**src/rtl/csr_unit_if.sv**
```systemverilog
// CSR access bus between the decode/execute stage (master) and csr_unit (slave).
interface csr_unit_if #(
  parameter int XLEN = 32
);
  logic            csr_valid_i;
  logic [1:0]      csr_op_i;
  logic [11:0]     csr_address_i;
  logic [XLEN-1:0] csr_wdata_i;
  logic [XLEN-1:0] csr_rdata_o;
  logic            csr_illegal_o;

  modport master (
    output csr_valid_i, csr_op_i, csr_address_i, csr_wdata_i,
    input  csr_rdata_o, csr_illegal_o
  );

  modport slave (
    input  csr_valid_i, csr_op_i, csr_address_i, csr_wdata_i,
    output csr_rdata_o, csr_illegal_o
  );
endinterface

```
**src/rtl/csr_unit.sv**
```systemverilog
// Machine-mode CSR unit: CSRRW/RS/RC, illegal-access detection, trap/MRET sequencing, interrupts.
// Optional feature macro: CSR_COUNTERS_EN adds the 64-bit mcycle/minstret counters.
module csr_unit #(
  parameter int              XLEN        = 32,
  parameter logic [XLEN-1:0] MTVEC_RESET = 32'h0000_0000,
  parameter logic [XLEN-1:0] MISA_VALUE  = 32'h4000_0100,
  parameter logic [XLEN-1:0] HART_ID     = '0
) (
  input  logic            clk_i,
  input  logic            rst_i,
  csr_unit_if.slave       csr,
  input  logic            instret_i,
  input  logic            trap_valid_i,
  input  logic [XLEN-1:0] trap_cause_i,
  input  logic [XLEN-1:0] trap_pc_i,
  input  logic            mret_i,
  input  logic            ext_irq_i,
  input  logic            timer_irq_i,
  output logic            irq_pending_o,
  output logic [XLEN-1:0] trap_vector_o,
  output logic [XLEN-1:0] mepc_o
);

  localparam logic [11:0] ADDR_MSTATUS   = 12'h300;
  localparam logic [11:0] ADDR_MISA      = 12'h301;
  localparam logic [11:0] ADDR_MIE       = 12'h304;
  localparam logic [11:0] ADDR_MTVEC     = 12'h305;
  localparam logic [11:0] ADDR_MSCRATCH  = 12'h340;
  localparam logic [11:0] ADDR_MEPC      = 12'h341;
  localparam logic [11:0] ADDR_MCAUSE    = 12'h342;
  localparam logic [11:0] ADDR_MIP       = 12'h344;
  localparam logic [11:0] ADDR_MHARTID   = 12'hF14;
  localparam logic [11:0] ADDR_MCYCLE    = 12'hB00;
  localparam logic [11:0] ADDR_MCYCLEH   = 12'hB80;
  localparam logic [11:0] ADDR_MINSTRET  = 12'hB02;
  localparam logic [11:0] ADDR_MINSTRETH = 12'hB82;

  typedef enum logic [1:0] {
    OP_NONE = 2'b00,
    OP_RW   = 2'b01,
    OP_RS   = 2'b10,
    OP_RC   = 2'b11
  } csr_op_e;

  csr_op_e         op;
  logic [11:0]     addr;
  logic            mstatus_mie_q, mstatus_mpie_q;
  logic [XLEN-1:0] mie_q, mtvec_q, mscratch_q, mepc_q, mcause_q, mip_q;
  logic [XLEN-1:0] mstatus_view, mip_sample;
  logic [XLEN-1:0] rdata_q;
  logic            illegal_q;
  logic [XLEN-1:0] old_val, new_val;
  logic            addr_known, addr_ro, wr_intent, illegal;
  logic            csr_req, csr_accept, do_write;
  logic [XLEN-1:0] mcycle_lo, mcycle_hi, minstret_lo, minstret_hi;
  logic [XLEN-1:0] tvec_base;

  assign op   = csr_op_e'(csr.csr_op_i);
  assign addr = csr.csr_address_i;

  // Traps and MRET pre-empt a CSR op in the same cycle; the op is dropped outright.
  assign csr_req    = csr.csr_valid_i && (op != OP_NONE);
  assign csr_accept = csr_req && !trap_valid_i && !mret_i;

  always_comb begin
    // NOTE: every always_comb output gets a default first, so no path can infer a latch.
    mstatus_view    = '0;
    mstatus_view[3] = mstatus_mie_q;
    mstatus_view[7] = mstatus_mpie_q;
    mip_sample      = '0;
    mip_sample[11]  = ext_irq_i;
    mip_sample[7]   = timer_irq_i;
  end

  always_comb begin
    old_val    = '0;
    addr_known = 1'b1;
    case (addr)
      ADDR_MSTATUS:   old_val = mstatus_view;
      ADDR_MISA:      old_val = MISA_VALUE;
      ADDR_MIE:       old_val = mie_q;
      ADDR_MTVEC:     old_val = mtvec_q;
      ADDR_MSCRATCH:  old_val = mscratch_q;
      ADDR_MEPC:      old_val = mepc_q;
      ADDR_MCAUSE:    old_val = mcause_q;
      ADDR_MIP:       old_val = mip_q;
      ADDR_MHARTID:   old_val = HART_ID;
      ADDR_MCYCLE:    old_val = mcycle_lo;
      ADDR_MCYCLEH:   old_val = mcycle_hi;
      ADDR_MINSTRET:  old_val = minstret_lo;
      ADDR_MINSTRETH: old_val = minstret_hi;
      default:        addr_known = 1'b0;
    endcase
  end

  // RS/RC with a zero operand is a pure read and never writes, so it is legal on read-only CSRs.
  assign addr_ro   = (addr[11:10] == 2'b11) || (addr == ADDR_MISA);
  assign wr_intent = (op == OP_RW) || (|csr.csr_wdata_i);
  assign illegal   = !addr_known || (addr_ro && wr_intent);
  assign do_write  = csr_accept && wr_intent && !illegal;

  always_comb begin
    new_val = csr.csr_wdata_i;
    case (op)
      OP_RS:   new_val = old_val | csr.csr_wdata_i;
      OP_RC:   new_val = old_val & ~csr.csr_wdata_i;
      default: new_val = csr.csr_wdata_i;
    endcase
  end

  // NOTE: sequential state uses non-blocking assignments and the asynchronous reset sits in the sensitivity list.
  always_ff @(posedge clk_i or posedge rst_i) begin
    if (rst_i) begin
      mstatus_mie_q  <= 1'b0;
      mstatus_mpie_q <= 1'b0;
      mie_q          <= '0;
      mtvec_q        <= MTVEC_RESET;
      mscratch_q     <= '0;
      mepc_q         <= '0;
      mcause_q       <= '0;
      mip_q          <= '0;
      rdata_q        <= '0;
      illegal_q      <= 1'b0;
    end else begin
      mip_q <= mip_sample;
      if (trap_valid_i) begin
        mepc_q         <= {trap_pc_i[XLEN-1:2], 2'b00};
        mcause_q       <= trap_cause_i;
        mstatus_mpie_q <= mstatus_mie_q;
        mstatus_mie_q  <= 1'b0;
      end else if (mret_i) begin
        mstatus_mie_q  <= mstatus_mpie_q;
        mstatus_mpie_q <= 1'b1;
      end else if (do_write) begin
        case (addr)
          ADDR_MSTATUS: begin
            mstatus_mie_q  <= new_val[3];
            mstatus_mpie_q <= new_val[7];
          end
          ADDR_MIE:      mie_q      <= new_val;
          ADDR_MTVEC:    mtvec_q    <= {new_val[XLEN-1:2], 1'b0, new_val[0]};
          ADDR_MSCRATCH: mscratch_q <= new_val;
          ADDR_MEPC:     mepc_q     <= {new_val[XLEN-1:2], 2'b00};
          ADDR_MCAUSE:   mcause_q   <= new_val;
          default: ;
        endcase
      end

      if (csr_accept) begin
        rdata_q   <= illegal ? '0 : old_val;
        illegal_q <= illegal;
      end else if (csr_req) begin
        illegal_q <= 1'b0;
      end
    end
  end

`ifdef CSR_COUNTERS_EN
  logic [63:0] mcycle_q, minstret_q;

  // A write to either half replaces that half and suppresses this cycle's increment.
  always_ff @(posedge clk_i or posedge rst_i) begin
    if (rst_i) begin
      mcycle_q   <= '0;
      minstret_q <= '0;
    end else begin
      if (do_write && addr == ADDR_MCYCLE)        mcycle_q[31:0]  <= new_val;
      else if (do_write && addr == ADDR_MCYCLEH)  mcycle_q[63:32] <= new_val;
      else                                        mcycle_q        <= mcycle_q + 64'd1;

      if (do_write && addr == ADDR_MINSTRET)      minstret_q[31:0]  <= new_val;
      else if (do_write && addr == ADDR_MINSTRETH) minstret_q[63:32] <= new_val;
      else if (instret_i)                         minstret_q        <= minstret_q + 64'd1;
    end
  end

  assign mcycle_lo   = mcycle_q[31:0];
  assign mcycle_hi   = mcycle_q[63:32];
  assign minstret_lo = minstret_q[31:0];
  assign minstret_hi = minstret_q[63:32];
`else
  logic unused_instret;
  assign unused_instret = instret_i;
  assign mcycle_lo      = '0;
  assign mcycle_hi      = '0;
  assign minstret_lo    = '0;
  assign minstret_hi    = '0;
`endif

  // Vectored mode applies only to interrupts; exceptions always land on the base.
  assign tvec_base = {mtvec_q[XLEN-1:2], 2'b00};
  always_comb begin
    trap_vector_o = tvec_base;
    if (mtvec_q[1:0] == 2'b01 && trap_cause_i[XLEN-1])
      trap_vector_o = tvec_base + {trap_cause_i[XLEN-3:0], 2'b00};
  end

  assign irq_pending_o     = mstatus_mie_q && (|(mip_q & mie_q));
  assign mepc_o            = mepc_q;
  assign csr.csr_rdata_o   = rdata_q;
  assign csr.csr_illegal_o = illegal_q;

endmodule

```
**src/flat_wrapper.sv**
```systemverilog
// flat-port wrapper written by rule: the top's interface ports become plain ports
module csr_unit_flat 
#(
  parameter int              XLEN        = 32,
  parameter logic [XLEN-1:0] MTVEC_RESET = 32'h0000_0000,
  parameter logic [XLEN-1:0] MISA_VALUE  = 32'h4000_0100,
  parameter logic [XLEN-1:0] HART_ID     = '0
)
  (clk_i, rst_i, instret_i, trap_valid_i, trap_cause_i, trap_pc_i, mret_i, ext_irq_i, timer_irq_i, irq_pending_o, trap_vector_o, mepc_o, csr_csr_valid_i, csr_csr_op_i, csr_csr_address_i, csr_csr_wdata_i, csr_csr_rdata_o, csr_csr_illegal_o);
  csr_unit_if #(.XLEN(XLEN)) csr_i ();
  input  logic clk_i;
  input  logic rst_i;
  input  logic instret_i;
  input  logic trap_valid_i;
  input  logic [XLEN-1:0] trap_cause_i;
  input  logic [XLEN-1:0] trap_pc_i;
  input  logic mret_i;
  input  logic ext_irq_i;
  input  logic timer_irq_i;
  output logic irq_pending_o;
  output logic [XLEN-1:0] trap_vector_o;
  output logic [XLEN-1:0] mepc_o;
  input wire logic [$bits(csr_i.csr_valid_i)-1:0] csr_csr_valid_i;
  input wire logic [$bits(csr_i.csr_op_i)-1:0] csr_csr_op_i;
  input wire logic [$bits(csr_i.csr_address_i)-1:0] csr_csr_address_i;
  input wire logic [$bits(csr_i.csr_wdata_i)-1:0] csr_csr_wdata_i;
  output wire logic [$bits(csr_i.csr_rdata_o)-1:0] csr_csr_rdata_o;
  output wire logic [$bits(csr_i.csr_illegal_o)-1:0] csr_csr_illegal_o;
  assign csr_i.csr_valid_i = csr_csr_valid_i;
  assign csr_i.csr_op_i = csr_csr_op_i;
  assign csr_i.csr_address_i = csr_csr_address_i;
  assign csr_i.csr_wdata_i = csr_csr_wdata_i;
  assign csr_csr_rdata_o = csr_i.csr_rdata_o;
  assign csr_csr_illegal_o = csr_i.csr_illegal_o;
  csr_unit #(.XLEN(XLEN), .MTVEC_RESET(MTVEC_RESET), .MISA_VALUE(MISA_VALUE), .HART_ID(HART_ID)) u_core (.clk_i(clk_i), .rst_i(rst_i), .csr(csr_i), .instret_i(instret_i), .trap_valid_i(trap_valid_i), .trap_cause_i(trap_cause_i), .trap_pc_i(trap_pc_i), .mret_i(mret_i), .ext_irq_i(ext_irq_i), .timer_irq_i(timer_irq_i), .irq_pending_o(irq_pending_o), .trap_vector_o(trap_vector_o), .mepc_o(mepc_o));
endmodule
```
**config.mk**
```make
export PLATFORM = ihp-sg13g2
export DESIGN_NAME = csr_unit_flat
export DESIGN_NICKNAME = d
export VERILOG_FILES = /design/src/rtl/csr_unit_if.sv /design/src/rtl/csr_unit.sv /design/src/flat_wrapper.sv
export SDC_FILE = /design/constraint.sdc
export NUM_CORES = 1
export LEC_CHECK = 0
export ABC_CLOCK_PERIOD_IN_PS = 3950
export BUFFER_PORTS_ARGS = -buffer_cell sg13g2_buf_2
export CAP_MARGIN = 25
export CORE_MARGIN = 24
export CORE_UTILIZATION = 52
export DETAILED_ROUTE_END_ITERATION = 6
export GPL_TIMING_DRIVEN = 0
export PLACE_DENSITY = 0.79
export SKIP_LAST_GASP = 1
export SLEW_MARGIN = 20
export SYNTH_ARGS = -nofsm -noshare
export SYNTH_HDL_FRONTEND = slang
export SYNTH_SLANG_ARGS = --single-unit
```
**constraint.sdc**
```tcl
create_clock -name clk_i -period 3.95 [get_ports clk_i]
set_input_delay 0.79 -clock clk_i [delete_from_list [all_inputs] [get_ports clk_i]]
set_output_delay 0.79 -clock clk_i [all_outputs]
set_load 0.01 [all_outputs]
```
**ihp-sg13g2_excerpts/config.mk**
```make
# Excerpt of ihp-sg13g2/config.mk
# The design's config.mk overrides what is set with ?=.
export DONT_USE_CELLS += \
sg13g2_lgcp_1 \
sg13g2_sighold \
sg13g2_slgcp_1 \
sg13g2_dfrbp_2
export IO_PLACER_V ?= Metal2
export IO_PLACER_H ?= Metal3
export CORE_MARGIN ?= 17.5
export PLACE_DENSITY ?= 0.65
export MIN_ROUTING_LAYER    ?= Metal2
export MAX_ROUTING_LAYER    ?= Metal5
```
**ihp-sg13g2_excerpts/tech.lef**
```lef
# Excerpt of ihp-sg13g2/lef/sg13g2_tech.lef
LAYER Metal2
  TYPE ROUTING ;
  DIRECTION VERTICAL ;
  PITCH 0.48 ;
  WIDTH 0.20 ;
END Metal2
LAYER Metal3
  TYPE ROUTING ;
  DIRECTION HORIZONTAL ;
  PITCH 0.42 ;
  WIDTH 0.20 ;
END Metal3
LAYER Metal4
  TYPE ROUTING ;
  DIRECTION VERTICAL ;
  PITCH 0.48 ;
  WIDTH 0.20 ;
END Metal4
LAYER Metal5
  TYPE ROUTING ;
  DIRECTION HORIZONTAL ;
  PITCH 0.42 ;
  WIDTH 0.20 ;
END Metal5
# Excerpt of ihp-sg13g2/lef/sg13g2_stdcell.lef
SITE CoreSite
  CLASS CORE ;
  SIZE 0.48 BY 3.78 ;
END CoreSite
```
**ihp-sg13g2_excerpts/setRC.tcl**
```tcl
# Excerpt of ihp-sg13g2/setRC.tcl
# Resistance in kohm and capacitance in pF, per um of wire. Final timing uses extracted values instead.
set_layer_rc -layer Metal2 -resistance 2.53519E-03 -capacitance 1.69121E-04
set_layer_rc -layer Metal3 -resistance 1.54329E-03 -capacitance 1.82832E-04
set_layer_rc -layer Metal4 -resistance 6.31424E-04 -capacitance 1.66454E-04
set_layer_rc -layer Metal5 -resistance 6.84051E-04 -capacitance 8.57431E-05
set_wire_rc -signal -resistance 2.07259E-03 -capacitance 1.73072E-04
set_wire_rc -clock -resistance 2.48603E-03 -capacitance 1.44812E-04
```
**ihp-sg13g2_excerpts/cells.lib**
```liberty
/* An excerpt, not the whole library; the values are those that the flow read. It holds, for a
   selection of cell families, the type with the most instances after synthesis (run 1). It also
   covers part of the worst setup path after layout (run 1). Some of that path's arcs have their
   delay table, with only the index points near the path's slews and loads. Where several tables fit
   an arc's edges, the slowest sets its delay; tables that set no delay on this path are left out.
   Everything else is left out. */
/* ihp-sg13g2/lib/sg13g2_stdcell_typ_1p20V_25C.lib */
library (sg13g2_stdcell_typ_1p20V_25C) {
  delay_model : table_lookup;
  capacitive_load_unit (1,pf);
  leakage_power_unit : "1pW";
  time_unit : "1ns";
  voltage_unit : "1V";
  nom_temperature : 25;
  nom_voltage : 1.2;
  operating_conditions (sg13g2_stdcell_typ_1p20V_25C) {
    process : 1;
    temperature : 25;
    voltage : 1.2;
  }
  lu_table_template (TIMING_DELAY_7x7ds1) {
    variable_1 : input_net_transition;
    variable_2 : total_output_net_capacitance;
  }
  cell (sg13g2_a21oi_2) {
    area : 14.5152;
    pin (Y) {
      direction : "output";
      function : "!((A1*A2)+B1)";
      max_capacitance : 0.6;
      timing () {
        related_pin : "A1";
        timing_sense : negative_unate;
        timing_type : combinational;
        cell_rise (TIMING_DELAY_7x7ds1) {
          index_1 ("0.0186, 0.0966, 0.174");
          index_2 ("0.001, 0.0468");
          values ( \
            "0.0426892, 0.17852", \
            "0.0672979, 0.210893", \
            "0.0802396, 0.238021" \
          );
        }
      }
    }
    pin (A1) {
      direction : "input";
      capacitance : 0.00581304;
    }
    pin (A2) {
      direction : "input";
      capacitance : 0.00608028;
    }
    pin (B1) {
      direction : "input";
      capacitance : 0.00564011;
    }
  }
  cell (sg13g2_a221oi_1) {
    area : 14.5152;
    pin (Y) {
      direction : "output";
      function : "!((A1*A2)+(B1*B2)+C1)";
      max_capacitance : 0.3;
      timing () {
        related_pin : "A1";
        timing_sense : negative_unate;
        timing_type : combinational;
        when : "(A2 * B1 * !B2 * !C1)";
        cell_rise (TIMING_DELAY_7x7ds1) {
          index_1 ("0.0186, 0.0966, 0.174");
          index_2 ("0.001, 0.0234");
          values ( \
            "0.10679, 0.30735", \
            "0.135137, 0.3378", \
            "0.154811, 0.360753" \
          );
        }
      }
    }
    pin (A1) {
      direction : "input";
      capacitance : 0.00296655;
    }
    pin (A2) {
      direction : "input";
      capacitance : 0.00300247;
    }
    pin (B1) {
      direction : "input";
      capacitance : 0.00292453;
    }
    pin (B2) {
      direction : "input";
      capacitance : 0.00302059;
    }
    pin (C1) {
      direction : "input";
      capacitance : 0.0028559;
    }
  }
  cell (sg13g2_and3_1) {
    area : 12.7008;
    pin (X) {
      direction : "output";
      function : "(A*B*C)";
      max_capacitance : 0.3;
      timing () {
        related_pin : "B";
        timing_sense : positive_unate;
        timing_type : combinational;
        cell_fall (TIMING_DELAY_7x7ds1) {
          index_1 ("0.0186, 0.0966, 0.174");
          index_2 ("0.001, 0.0234");
          values ( \
            "0.0656577, 0.1233", \
            "0.102498, 0.161188", \
            "0.126763, 0.187159" \
          );
        }
      }
    }
    pin (A) {
      direction : "input";
      capacitance : 0.00253572;
    }
    pin (B) {
      direction : "input";
      capacitance : 0.00251441;
    }
    pin (C) {
      direction : "input";
      capacitance : 0.00252248;
    }
  }
  cell (sg13g2_buf_2) {
    area : 9.072;
    pin (X) {
      direction : "output";
      function : "A";
      max_capacitance : 0.6;
      timing () {
        related_pin : "A";
        timing_sense : positive_unate;
        timing_type : combinational;
        cell_fall (TIMING_DELAY_7x7ds1) {
          index_1 ("0.0186, 0.0966");
          index_2 ("0.001, 0.0468, 0.078");
          values ( \
            "0.0610477, 0.122568, 0.157706", \
            "0.0973287, 0.160149, 0.195372" \
          );
        }
      }
    }
    pin (A) {
      direction : "input";
      capacitance : 0.00261926;
    }
  }
  cell (sg13g2_dfrbpq_1) {
    area : 48.9888;
    cell_leakage_power : 510.516;
    pin (Q) {
      direction : "output";
      function : "IQ";
      max_capacitance : 0.3;
    }
    pin (CLK) {
      direction : "input";
      capacitance : 0.00276968;
    }
    pin (D) {
      direction : "input";
      capacitance : 0.00141962;
    }
    pin (RESET_B) {
      direction : "input";
      capacitance : 0.00508666;
    }
    ff (IQ,IQN) {
      clear : "RESET_B'";
      clocked_on : "CLK";
      next_state : "D";
    }
  }
  cell (sg13g2_nand2_1) {
    area : 7.2576;
    cell_leakage_power : 81.2456;
    pin (Y) {
      direction : "output";
      function : "!(A*B)";
      max_capacitance : 0.3;
    }
    pin (A) {
      direction : "input";
      capacitance : 0.00288593;
    }
    pin (B) {
      direction : "input";
      capacitance : 0.00297812;
    }
  }
  cell (sg13g2_nand4_1) {
    area : 10.8864;
    pin (Y) {
      direction : "output";
      function : "!(A*B*C*D)";
      max_capacitance : 0.3;
      timing () {
        related_pin : "A";
        timing_sense : negative_unate;
        timing_type : combinational;
        cell_fall (TIMING_DELAY_7x7ds1) {
          index_1 ("0.174, 0.3294, 0.6408");
          index_2 ("0.001, 0.0234");
          values ( \
            "0.101703, 0.302745", \
            "0.128065, 0.362824", \
            "0.166688, 0.458366" \
          );
        }
      }
    }
    pin (A) {
      direction : "input";
      capacitance : 0.00287103;
    }
    pin (B) {
      direction : "input";
      capacitance : 0.00301034;
    }
    pin (C) {
      direction : "input";
      capacitance : 0.00302907;
    }
    pin (D) {
      direction : "input";
      capacitance : 0.00299934;
    }
  }
  cell (sg13g2_o21ai_1) {
    area : 9.072;
    cell_leakage_power : 126.64;
    pin (Y) {
      direction : "output";
      function : "!((A1+A2)*B1)";
      max_capacitance : 0.3;
      timing () {
        related_pin : "A1";
        timing_sense : negative_unate;
        timing_type : combinational;
        cell_rise (TIMING_DELAY_7x7ds1) {
          index_1 ("0.0186, 0.0966");
          index_2 ("0.001, 0.0234, 0.039");
          values ( \
            "0.0668415, 0.223627, 0.330984", \
            "0.0953483, 0.256032, 0.363672" \
          );
        }
      }
    }
    pin (A1) {
      direction : "input";
      capacitance : 0.00337155;
    }
    pin (A2) {
      direction : "input";
      capacitance : 0.0033406;
    }
    pin (B1) {
      direction : "input";
      capacitance : 0.00320963;
    }
  }
  cell (sg13g2_or2_1) {
    area : 9.072;
    pin (X) {
      direction : "output";
      function : "(A+B)";
      max_capacitance : 0.3;
      timing () {
        related_pin : "B";
        timing_sense : positive_unate;
        timing_type : combinational;
        cell_fall (TIMING_DELAY_7x7ds1) {
          index_1 ("0.0186, 0.0966, 0.174");
          index_2 ("0.001, 0.0234, 0.039");
          values ( \
            "0.0860163, 0.150795, 0.186651", \
            "0.117977, 0.183621, 0.219802", \
            "0.140645, 0.207804, 0.244218" \
          );
        }
      }
    }
    pin (A) {
      direction : "input";
      capacitance : 0.00246875;
    }
    pin (B) {
      direction : "input";
      capacitance : 0.00229712;
    }
  }
}
```
# Use of the excerpt's cells after synthesis (run 1)
synth_cell_usage:
  columns: ["lib_cell", "n", "area_um2"]
  rows:
  - ["nand2_1", 290, 2104.7]
  - ["o21ai_1", 222, 2014.0]
  - ["dfrbpq_1", 194, 9503.8]
  - ["a221oi_1", 30, 435.5]
  - ["buf_2", 28, 254.0]
  - ["nand4_1", 15, 163.3]
  - ["or2_1", 11, 99.8]
  - ["and3_1", 9, 114.3]
  - ["a21oi_2", 2, 29.0]
  - ["types not in the excerpt (25)", 612, 6230.4]
  - ["total", 1413, 20948.8]

# Worst setup path after layout (run 1), arc by arc
# Loads are pin plus wire capacitance. Wire resistance can move a delay away from a plain table lookup.
layout_path_start:
  path_kind: "input to output"
  input_arrival_ns: 0.7900
layout_path_arcs:
  columns: ["lib_cell", "pins", "edge_in_out", "wire_delay_in_ns", "input_slew_ns", "fanout", "output_load_pF", "cell_delay_ns"]
  rows:
  - ["buf_4", "A -> X", "fall -> fall", 0.0001, 0.0001, 6, 0.0287, 0.0726]
  - ["or2_1", "B -> X", "fall -> fall", 0.0003, 0.0349, 1, 0.0041, 0.1017]
  - ["buf_4", "A -> X", "fall -> fall", 0.0000, 0.0307, 5, 0.0190, 0.0807]
  - ["and3_1", "B -> X", "fall -> fall", 0.0002, 0.0289, 1, 0.0049, 0.0805]
  - ["o21ai_1", "A1 -> Y", "fall -> rise", 0.0000, 0.0281, 3, 0.0180, 0.1894]
  - ["nand4_1", "A -> Y", "rise -> fall", 0.0004, 0.2050, 1, 0.0050, 0.1440]
  - ["a221oi_1", "A1 -> Y", "fall -> rise", 0.0000, 0.1166, 1, 0.0069, 0.1934]
  - ["buf_2", "A -> X", "rise -> rise", 0.0001, 0.1533, 6, 0.0251, 0.1492]
  - ["o21ai_1", "A1 -> Y", "rise -> fall", 0.0002, 0.0640, 1, 0.0214, 0.1527]
  - ["buf_4", "A -> X", "fall -> fall", 0.0009, 0.1441, 6, 0.0363, 0.1399]
  - ["a21oi_2", "A1 -> Y", "fall -> rise", 0.0010, 0.0447, 4, 0.0176, 0.1010]
  - ["nand3_1", "A -> Y", "rise -> fall", 0.0002, 0.0988, 1, 0.0055, 0.0996]
  - ["a221oi_1", "B2 -> Y", "fall -> rise", 0.0001, 0.0828, 1, 0.0087, 0.2004]
  - ["buf_2", "A -> X", "rise -> rise", 0.0001, 0.1734, 5, 0.0257, 0.1565]
  - ["a21oi_1", "B1 -> Y", "rise -> fall", 0.0002, 0.0657, 1, 0.0055, 0.0490]
  - ["or4_1", "A -> X", "fall -> fall", 0.0001, 0.0561, 1, 0.0052, 0.2150]
  - ["buf_2", "A -> X", "fall -> fall", 0.0000, 0.0476, 1, 0.0124, 0.0899]
layout_capture:
  arrival_time_ns: 3.0098
  t_required_ns: 3.1600
  setup_slack_ns: 0.1502

==> results of run 1 <==
==> report_power, final <==
part / total [mW] / internal [mW] / switching, mW
combinational: 0.318 / 0.126 / 0.192
clock: 1.83 / 1.20 / 0.621
sequential: 2.75 / 2.72 / 0.0320
total: 4.89 / 4.05 / 0.845
==> registers in the layout, summed over array words and instances (netlist names) <==
signal                    flops
u_core.mtvec_q               31
u_core.mscratch_q            32
u_core.mcause_q              32
u_core.mstatus_mie_q          1
u_core.mip_q                  2
u_core.csr.csr_illegal_o      1
u_core.mepc_o                30
u_core.mstatus_mpie_q         1
u_core.mie_q                 32
u_core.csr.csr_rdata_o       32
==> area by class of cell <==
type                    instances  area (um^2)  share of cell area [%]
tie cells                       4         29.0                   0.116
multi-input cells            1040        10100                    40.4
plain buffers                 136         1090                    4.34
inverters                      42          230                   0.918
clock inverters                 2         10.9                  0.0434
flip-flops and latches        194         9500                    37.9
clock buffers                  49         1500                    5.99
repair buffers                311         2600                    10.3
==> layout by cell type (no fill, tap or decap), drive strengths merged, types with 11 or more instances in the layout <==
| cell | instances |
|---|---|
| a221oi | 30 |
| nand3b | 12 |
| and2 | 14 |
| inv | 44 |
| nand2 | 290 |
| nand3 | 31 |
| o21ai | 222 |
| buf | 496 |
| dfrbpq | 194 |
| a21oi | 74 |
| a22oi | 54 |
| a21o | 11 |
| xnor2 | 35 |
| nor3 | 50 |
| mux2 | 64 |
| nor4 | 22 |
| or2 | 11 |
| nor2 | 65 |
| nand4 | 15 |
| nand2b | 12 |
==> worst reg2reg max path: cells and delay by family (launching register included) <==
family / cells / stage delay [ns]
compound gates: 4 / 0.71
mux: 1 / 0.13
buf+inv: 2 / 0.26
flops: 1 / 0.16
simple gates: 2 / 0.16
==> stage by stage <==
step                      power, mW  utilization [%]
after floorplan                2.94                -
after global placement         3.07             57.5
after CTS                      4.87             63.6
final                          4.89             63.7
after detailed placement       3.08             59.7
after global routing           4.99             63.7
==> worst max-delay path by stage <==
stage / start / endpoint / slack (ns) / cells past startpoint
after floorplan: trap_cause_i[4] / trap_vector_o[29] / 0.68 / 17
after global placement: trap_cause_i[4] / trap_vector_o[31] / 0.18 / 17
after detailed placement: trap_cause_i[4] / trap_vector_o[31] / 0.12 / 17
after CTS: trap_cause_i[4] / trap_vector_o[31] / 0.12 / 17
after global routing: trap_cause_i[4] / trap_vector_o[29] / -0.05 / 18
final: trap_cause_i[4] / trap_vector_o[31] / 0.15 / 17
==> logic make-up (layout without fill, tap and decap cells) <==
group | after synthesis | in the layout | synth area share [%]
xor gates and xnor gates | 45 | 45 | 3.12
muxes | 64 | 64 | 5.54
buffers and inverters | 178 | 540 | 6.30
and+or+nand+nor | 540 | 540 | 21.2
AOI/OAI and AO/OA | 391 | 391 | 18.4
DFF | 194 | 194 | 45.4
other | 1 | 4 | 0.0346
==> synthesized netlist by cell type, types with 2 or more instances <==
master	instances
nand2_1	290
o21ai_1	222
dfrbpq_1	194
buf_1	102
a21oi_1	72
nor2_1	65
mux2_1	64
a22oi_1	54
nor3_1	49
inv_1	42
xnor2_1	35
nand3_1	31
a221oi_1	30
buf_2	28
nor4_1	20
nand4_1	15
and2_1	14
nand2b_1	12
nand3b_1	12
or2_1	11
a21o_1	10
xor2_1	10
and3_1	9
buf_4	5
nor2b_1	5
a21oi_2	2
nor4_2	2
or3_1	2
==> what timing repair did <==
action / 4_1_cts / 5_1_grt
setup buffers: 0 / 2
resized for setup: 0 / 3
setup endpoints to repair: 0 / 13
hold endpoints to repair: 0 / 0
==> per-layer routing <==
metal | GRT usage [%] | share of wire [%] | vias up
Metal3 | 20.0 | 43 | 763
Metal1 | - | - | 5780
Metal5 | 0 | 0.46 | -
Metal2 | 31.8 | 48 | 5723
Metal4 | 1.14 | 9.0 | 33
==> results.md, run 1 <==
- PwrDens: between 150 and 200 mW/mm^2
- Largest stage delay, worst path: 0.22 ns
- Worst path top cell family by delay: compound AO/OA/AOI/OAI gates
- Hold EP: u_core.csr.csr_rdata_o[23]$_DFFE_PP0P_
- Syn-to-layout area delta: 19.8%
- CTS tree: built
- Final ANT Viol Nets: 0
- Routed wl Metal3: 26.7 mm
- Setup violators final: 0
- Clock slew at reported path FFs: 0.03 ns
- Vias in the first global route: 11,670
- Period utilisation layout: between 90% and 100%
- Metal4 wire length: 5.58 mm
- Max VDD drop: 13,000 uV
- Slew margin rel.: about four fifths
- Worst reg-to-reg path cell count: 9
- Skew final: 0.0129 ns
- Clock Path Buffers: 3
- Antenna violations before repair: 0
- Gp weighted congestion: 0.559
- R2R setup slack: 2.41 ns
- CTS sink count: 194
- Area share of the largest cell type after synthesis: a little under half
- RSZ-0062 raised after global routing: true
- Post-Route Setup TNS: 0 ns
- First-iteration detailed-routing DRC count: 1,124
- DP HPWL: 50.0 mm
- Core Region: 0.0394 mm^2
- Total global-route track usage: 12.9%
- Fin worst setup slack: approximately 0.15 ns
- Worst Path Required: 3.16 ns
- Post-CTS Hold Buffers: 0
- RR Endpoint: u_core.mcause_q[25]$_DFFE_PP0P_
- Die area: 0.0619 mm^2
- Tap cells: 0
- Max stage delay cell, worst path: or4_1
- Syn_area_per_cell: 14.8 um^2
- WL final: between 60 and 70 mm
- Dpl cells: 1,725
- Synth area leaders: dfrbpq_1, nand2_1, o21ai_1
- Slew Limit Fails: 0
- Hold_sp: u_core.csr.csr_rdata_o[23]$_DFFE_PP0P_
- IO Pins: 216
- Largest net degree at the start of global routing: 17
- Worst hold-check path type: flip-flop to flip-flop
- ANT cells: 0
- CP Capture Type: primary output
- Pins over their fanout limit: 1
- Total number of vias: 12,299
- Least-Margin Pin Slew: 0.515 ns
- Path type of the worst setup path: primary input to primary output
- Yosys Warn Count: 1
- Hold Violations, Final: 0
- Status: complete, but fails checks
- Latest clock arrival within the worst-skew pair: 0.38 ns
- CTS Buf Count: 49
- Pre-CTS setup slack: 0.119 ns
- Min Tclk post-route: 3.80 ns
- GR Overflow Total: 0
- Vias per cell: 6.92
- Hold Crit Depth: 2
- CP arrival: 3.01 ns
- First-pass GRT wire length: between 90 and 100 mm
- WP buf/inv: 6
- DP Area: 0.0236 mm^2
- Fin nets: 1,896
- Initial Utilization: 53.1%
- WHS: 0.280 ns
- Syn Inst Count: between 1,000 and 1,500
- Reg2Reg Launch Point: u_core.mtvec_q[25]$_DFFE_PP0P_
- Seq cells post-synth: between 150 and 200
- Fin cells: approximately 1,800
- Final instance area: 0.0251 mm^2
- Setup crit start kind: primary input
- Buffers added on ports: between 150 and 200
- Wl on Metal2: 29.5 mm
- Distinct cells, synth: 34
- Max Cap Violations: 0
- Violated checks: max-fanout violations
- Chip height: 249 um
- First-pass detailed-route iteration total: 5
- Layout cell share with drive strength beyond 1: about 16%
- Detailed-route wire length per cell: 34.9 um
- Main flop type after synthesis: dfrbpq_1
- Fillcell total: between 2,000 and 2,500
- CTS Root Cell: buf_8
- Cells along the critical path: buf_4, or2_1, buf_4, and3_1, o21ai_1, nand4_1, a221oi_1, buf_2, o21ai_1, buf_4, a21oi_2, nand3_1, a221oi_1, buf_2, a21oi_1, or4_1, buf_2
- # rows: 52
- LEAKAGE: around 1100 nW
- DRC viols: 0
- Register area share after synthesis: 45.4%
- Number of H-tree levels: 5
- Area of the mapped netlist: 0.0210 mm^2
- Largest area contributor in the netlist: dfrbpq_1
- Worst Path Max Fanout: 6
- Die Wd: 249 um
- Fmax: between 0.2 and 0.3 GHz
(Power assumes the default switching activity.)
==> inputs of run 2 (changes only) <==
--- a/config.mk
+++ b/config.mk
@@ -6,13 +6,13 @@
 export NUM_CORES = 1
 export LEC_CHECK = 0
 export ABC_CLOCK_PERIOD_IN_PS = 3950
-export BUFFER_PORTS_ARGS = -buffer_cell sg13g2_buf_2
 export CAP_MARGIN = 25
 export CORE_MARGIN = 24
-export CORE_UTILIZATION = 52
+export CORE_UTILIZATION = 57
 export DETAILED_ROUTE_END_ITERATION = 6
+export DONT_BUFFER_PORTS = 1
 export GPL_TIMING_DRIVEN = 0
-export PLACE_DENSITY = 0.79
+export PLACE_DENSITY = 0.78
 export SKIP_LAST_GASP = 1
 export SLEW_MARGIN = 20
 export SYNTH_ARGS = -nofsm -noshare
==> results.md, run 2 (synthesis results as in run 1) <==
- Status: complete, but fails checks
- Violated checks: max-fanout violations
- Max stage delay cell, worst path: a221oi_1
- CTS sink count: about 190
- CP arrival: a little under 3 ns
- Pins over their fanout limit: 1
- Largest net degree at the start of global routing: 17
- Hold Violations, Final: 0
- Post-CTS setup buffers: 0
- Slew Limit Fails: 0
- # rows: 50
- Fin nets: roughly 1,700
- Latest clock arrival within the worst-skew pair: 0.39 ns
- Cells along the critical path: buf_4, or2_1, buf_4, and3_1, o21ai_1, nand4_1, a221oi_1, buf_2, o21ai_1, buf_4, a221oi_1, a21oi_1, a221oi_1, buf_2, xnor2_1, nor2_1, xnor2_1
- Slew margin rel.: approximately four fifths
- Register area: about 0.0095 mm^2
- WL final: 60.3 mm
- Clock Path Buffers: 3
- CTS Root Cell: buf_8
- Fillcell total: 1,801
- RSZ-0062 raised after global routing: false
- R2R setup slack: approximately 2.4 ns
- Most frequent cells in the layout: nand2_1, buf_1, o21ai_1
- Gp weighted congestion: 0.566
- Hold_sp: u_core.mie_q[22]$_DFFE_PP0P_
- Die Wd: 240 um
- Setup violators final: 0
- Period utilisation layout: between 90% and 100%
- Total global-route track usage: 13.5%
- Initial Utilization: approximately 58%
- IO Pins: 216
- CTS Buf Count: 49
- Min Tclk post-route: between 3 and 4 ns
- Post-Route Setup TNS: 0 ns
- Largest stage delay, worst path: 0.19 ns
- Final ANT Viol Nets: 0
- Fin worst setup slack: between 0.2 and 0.25 ns
- Skew final: approximately 0.025 ns
- Number of H-tree levels: 5
- Core Region: approximately 0.036 mm^2
- Layout cell share with drive strength beyond 1: 5.73%
- Vias in the first global route: 11,107
- DRC viols: 0
- Total number of vias: 11,748
- Antenna violations before repair: 0
- Area of the multi-input gates: roughly 0.010 mm^2
- Chip height: 240 um
- LEAKAGE: 943 nW
- Hold EP: u_core.mie_q[22]$_DFFE_PP0P_
- Worst reg-to-reg path cell count: 9
- CP Capture Type: primary output
- ANT cells: 0
- First-iteration detailed-routing DRC count: 1,015
- Syn-to-layout area delta: 11.6%
- Worst Path Required: 3.16 ns
- Hold Crit Depth: 2
- Max VDD drop: 4390 uV
- Path type of the worst setup path: primary input to primary output
- Pre-CTS setup slack: 0.135 ns
- First-pass GRT wire length: around 88 mm
- GR Overflow Total: 0
- Max Cap Violations: 0
- Vias per cell: 7.40
- Worst Path Max Fanout: 6
- Worst hold-check path type: flip-flop to flip-flop
- Reg2Reg Launch Point: u_core.mie_q[11]$_DFFE_PP0P_
- Clock slew at reported path FFs: 0.03 ns
- Buffers added on ports: 0
- Fmax: 0.268 GHz
- DP HPWL: 48.9 mm
- PwrDens: 207 mW/mm^2
- Die area: 0.0575 mm^2
- Tap cells: 0
- Post-layout util: 64.6%
- CTS tree: built
- Most common cell after layout, fill and taps aside: nand2_1
- Detailed-route wire length per cell: 38.0 um
- Least-Margin Pin Slew: 0.485 ns
- First-pass detailed-route iteration total: 5
- RR Endpoint: u_core.mcause_q[11]$_DFFE_PP0P_
- Setup crit start kind: primary input
- WHS: 0.284 ns
-- run 2: cell type report --
type                            instances  area share, %
Buffer                                136           4.67
Clock buffer                           49           6.44
Clock inverter                          2         0.0466
Inverter                               42          0.986
Multi-Input combinational cell       1040           43.4
Sequential cell                       194           40.7
Tie cell                                4          0.124
Timing Repair Buffer                  120           3.73
-- run 2: how the worst max path moves through the flow --
stage                                from                 to  slack (ns)  cells past startpoint
final                     trap_cause_i[4]  trap_vector_o[30]        0.22                     17
after floorplan           trap_cause_i[4]  trap_vector_o[29]        0.68                     17
after CTS                 trap_cause_i[8]  trap_vector_o[29]        0.13                     16
after global placement    trap_cause_i[4]  trap_vector_o[30]        0.20                     17
after global routing      trap_cause_i[4]  trap_vector_o[28]        0.04                     17
after detailed placement  trap_cause_i[8]  trap_vector_o[29]        0.13                     16
-- run 2: stage by stage --
stage,cell area (um^2),power [mW],std cells
2_1_floorplan,21000,2.94,1416
3_3_place_gp,21000,3.01,1416
3_5_place_dp,21800,3.02,1536
4_1_cts,23400,4.81,1587
5_1_grt,23400,4.92,1587
6_report,23400,4.83,1587
-- run 2: report_power, final --
| group | internal [mW] | total (mW) | switching (mW) |
|---|---|---|---|
| combinational | 0.0880 | 0.239 | 0.151 |
| sequential | 2.72 | 2.76 | 0.0469 |
| clock | 1.20 | 1.83 | 0.624 |
| total | 4.01 | 4.83 | 0.821 |
-- run 2: critical path, delay by kind of cell --
family | cells | cell delay (ns)
buf+inv | 5 | 0.60
compound gates | 6 | 0.92
simple gates | 4 | 0.39
xor+xnor | 2 | 0.24
-- run 2: layer usage --
metal   share of wire, %  vias to the layer above  track usage, %  wire, um
Metal1                 -                     5412               -         -
Metal5              0.80                        -           0.192       481
Metal3                45                      714            21.9     27200
Metal2                46                     5595            31.7     27700
Metal4               8.1                       27            1.17      4910
-- run 2: what timing repair did --
item | 4_1_cts | 5_1_grt
setup endpoints to repair | 0 | 1
hold buffers | 0 | 0
resized for setup | 0 | 1
==> inputs of run 3 (changes only) <==
--- a/config.mk
+++ b/config.mk
@@ -7,12 +7,15 @@
 export LEC_CHECK = 0
 export ABC_CLOCK_PERIOD_IN_PS = 3950
 export CAP_MARGIN = 25
+export CELL_PAD_IN_SITES_DETAIL_PLACEMENT = 1
+export CELL_PAD_IN_SITES_GLOBAL_PLACEMENT = 1
 export CORE_MARGIN = 24
-export CORE_UTILIZATION = 57
+export CORE_UTILIZATION = 45
 export DETAILED_ROUTE_END_ITERATION = 6
 export DONT_BUFFER_PORTS = 1
 export GPL_TIMING_DRIVEN = 0
-export PLACE_DENSITY = 0.78
+export PLACE_DENSITY_LB_ADDON = 0.1
+export SETUP_SLACK_MARGIN = 0.05
 export SKIP_LAST_GASP = 1
 export SLEW_MARGIN = 20
 export SYNTH_ARGS = -nofsm -noshare
==> results.md, run 3 (synthesis results as in run 1) <==
- Area of the multi-input gates: 0.0101 mm^2
- Most frequent cells in the layout: nand2_1, buf_1, o21ai_1
- Clock share of power: 37.9%
- Core Region: 0.0456 mm^2
- Period utilisation layout: 95.4%
- Register share of total power: 56.9%
- Antenna violations before repair: 0
- Post-CTS Hold Buffers: 0
- Chip height: 264 um
- Reg2Reg Launch Point: u_core.mtvec_q[28]$_DFFE_PP0P_
- CTS tree: built
- DRC viols: 0
- Wl on Metal2: between 30 and 40 mm
- Pre-CTS setup slack: approximately 0.066 ns
- DP Area: 0.0219 mm^2
- Vias per cell: slightly above 7
- Hold Violations, Final: 0
- Net Sw Frac: 17.3%
- Initial Utilization: between 40 and 50%
- Total global-route track usage: about an eighth
- IO Pins: 216
- First-pass detailed-route iteration total: 4
- Die area: 0.0696 mm^2
- Dpl cells: 1,538
- Syn-to-layout area delta: 12.5%
- Routed wl Metal3: 31.2 mm
- WL final: 67.8 mm
- Gp weighted congestion: between 0.5 and 0.6
- Internal power: approximately 4.0 mW
- Max Cap Violations: 0
- Fin cells: 1,602
- ANT cells: 0
- CTS Root Cell: buf_8
- Fmax: 0.265 GHz
- Detailed-route wire length per cell: 42.3 um
- Hold Crit Depth: 2
- Min Tclk post-route: 3.77 ns
- GR Overflow Total: 0
- Setup violators final: 0
- RR Endpoint: u_core.mcause_q[28]$_DFFE_PP0P_
- Worst reg-to-reg path cell count: 9
- Status: complete, but fails checks
- Worst Path Required: between 3 and 4 ns
- PwrDens: between 200 and 250 mW/mm^2
- Vias in the first global route: 11,513
- Max VDD drop: 4260 uV
- Fin nets: around 1,700
- Slew margin rel.: 73.7%
- Worst hold-check path type: flip-flop to flip-flop
- Buffers added on ports: 0
- First-iteration detailed-routing DRC count: roughly 800
- Final instance area: 0.0236 mm^2
- Total number of vias: 11,440
- CP Capture Type: primary output
- Power share of the combinational group: a little over 5%
- First-pass GRT wire length: 96.3 mm
- Path type of the worst setup path: primary input to primary output
- RSZ-0062 raised after global routing: true
- Violated checks: max-fanout violations
- Psw: 0.839 mW
- Most common cell after layout, fill and taps aside: nand2_1
- Number of H-tree levels: 5
- Hold EP: u_core.mie_q[21]$_DFFE_PP0P_
- Clock Path Buffers: 3
- Register area: 0.00950 mm^2
- R2R setup slack: 2.38 ns
- Hold_sp: u_core.mie_q[21]$_DFFE_PP0P_
- Post-Route Setup TNS: 0 ns
- Metal4 wire length: 2.59 mm
- Largest net degree at the start of global routing: 17
- CP arrival: 2.98 ns
- Top routing layer in use: Metal5
- Clock slew at reported path FFs: ~0.030 ns
- Setup crit start kind: primary input
- Slew Limit Fails: 0
- Worst Path Max Fanout: 6
- Skew final: 0.00544 ns
- Pins over their fanout limit: 1
- Fin worst setup slack: 0.181 ns
- Layout cell share with drive strength beyond 1: under 10%
- DP HPWL: 55.2 mm
- CTS Buf Count: 49
- # rows: 56
- Total power draw: 4.85 mW
- Latest clock arrival within the worst-skew pair: 0.38 ns
- LEAKAGE: 1360 nW
- Final ANT Viol Nets: 0
- Fillcell total: 3,115
- CTS sink count: 194
- Die Wd: 264 um
- Least-Margin Pin Slew: ~0.66 ns
- Tap cells: 0
[run 3: cell count changes in the layout (fill, tap and decap cells not counted)]
cell     delta
buf_1       +9
buf_2       +4
a21oi_1     -2
a21oi_2     +2
buf_8       +2
buf_16      +1
buf_4       -1
nand2_1     -1
nand2_2     +1
nor2_1      -1
nor2_2      +1
[run 3: worst max-delay path by stage]
stage	start	end	slack, ns	depth (start not counted)
finish	trap_cause_i[4]	trap_vector_o[31]	0.18	18
global route	trap_cause_i[4]	trap_vector_o[30]	-0.01	18
CTS	trap_cause_i[4]	trap_vector_o[30]	0.06	17
detailed placement	trap_cause_i[4]	trap_vector_o[30]	0.07	17
global placement	trap_cause_i[4]	trap_vector_o[30]	0.07	17
floorplan	trap_cause_i[4]	trap_vector_o[29]	0.68	17
[run 3: timing repair]
item                                   in CTS  in global routing
endpoints found under the hold margin       0                  0
setup buffers                               0                 13
gates resized for setup                     0                 15
setup endpoints to repair                   0                 13
[run 3: area by class of cell]
cell class | instances | area share [%]
plain buffers | 136 | 4.83
clock buffers | 49 | 6.38
clock inverters | 2 | 0.0462
inverters | 42 | 0.978
multi-input cells | 1040 | 43.1
flip-flops and latches | 194 | 40.3
tie cells | 4 | 0.123
repair buffers | 135 | 4.26
[run 3: metal layers]
| metal | vias to the layer above | global-route usage, % |
|---|---|---|
| Metal1 | 5441 | - |
| Metal2 | 5656 | 30.1 |
| Metal3 | 334 | 20.5 |
| Metal4 | 9 | 0.648 |
| Metal5 | - | 0 |
[run 3: power by group through the flow]
stage / Sequential (mW) / Clock [mW] / Combinational (mW)
2_1_floorplan: 2.77 / 0 / 0.166
6_report: 2.76 / 1.84 / 0.249
5_1_grt: 2.77 / 1.91 / 0.272
3_5_place_dp: 2.79 / 0 / 0.242
3_3_place_gp: 2.80 / 0 / 0.217
4_1_cts: 2.76 / 1.83 / 0.243
[run 3: worst max-delay path, cell delays in order]
cell and delay, ns:
buf_16 0.06, or2_1 0.11, buf_8 0.08, and3_1 0.08, o21ai_1 0.09, buf_2 0.11, nand4_1 0.09, a221oi_1 0.20
buf_2 0.16, o21ai_1 0.13, buf_4 0.13, a221oi_1 0.14, a21oi_1 0.07, a221oi_1 0.19, buf_2 0.15, buf_8 0.08
a21oi_2 0.02, or4_1 0.28
[run 3: through the flow]
| stage | hold WS [ns] | utilization, % |
|---|---|---|
| floorplan | 0.263 | - |
| global placement | 0.272 | 46.0 |
| detailed placement | 0.277 | 47.9 |
| CTS | 0.284 | 51.2 |
| global route | 0.291 | 51.7 |
| finish | 0.285 | 51.7 |
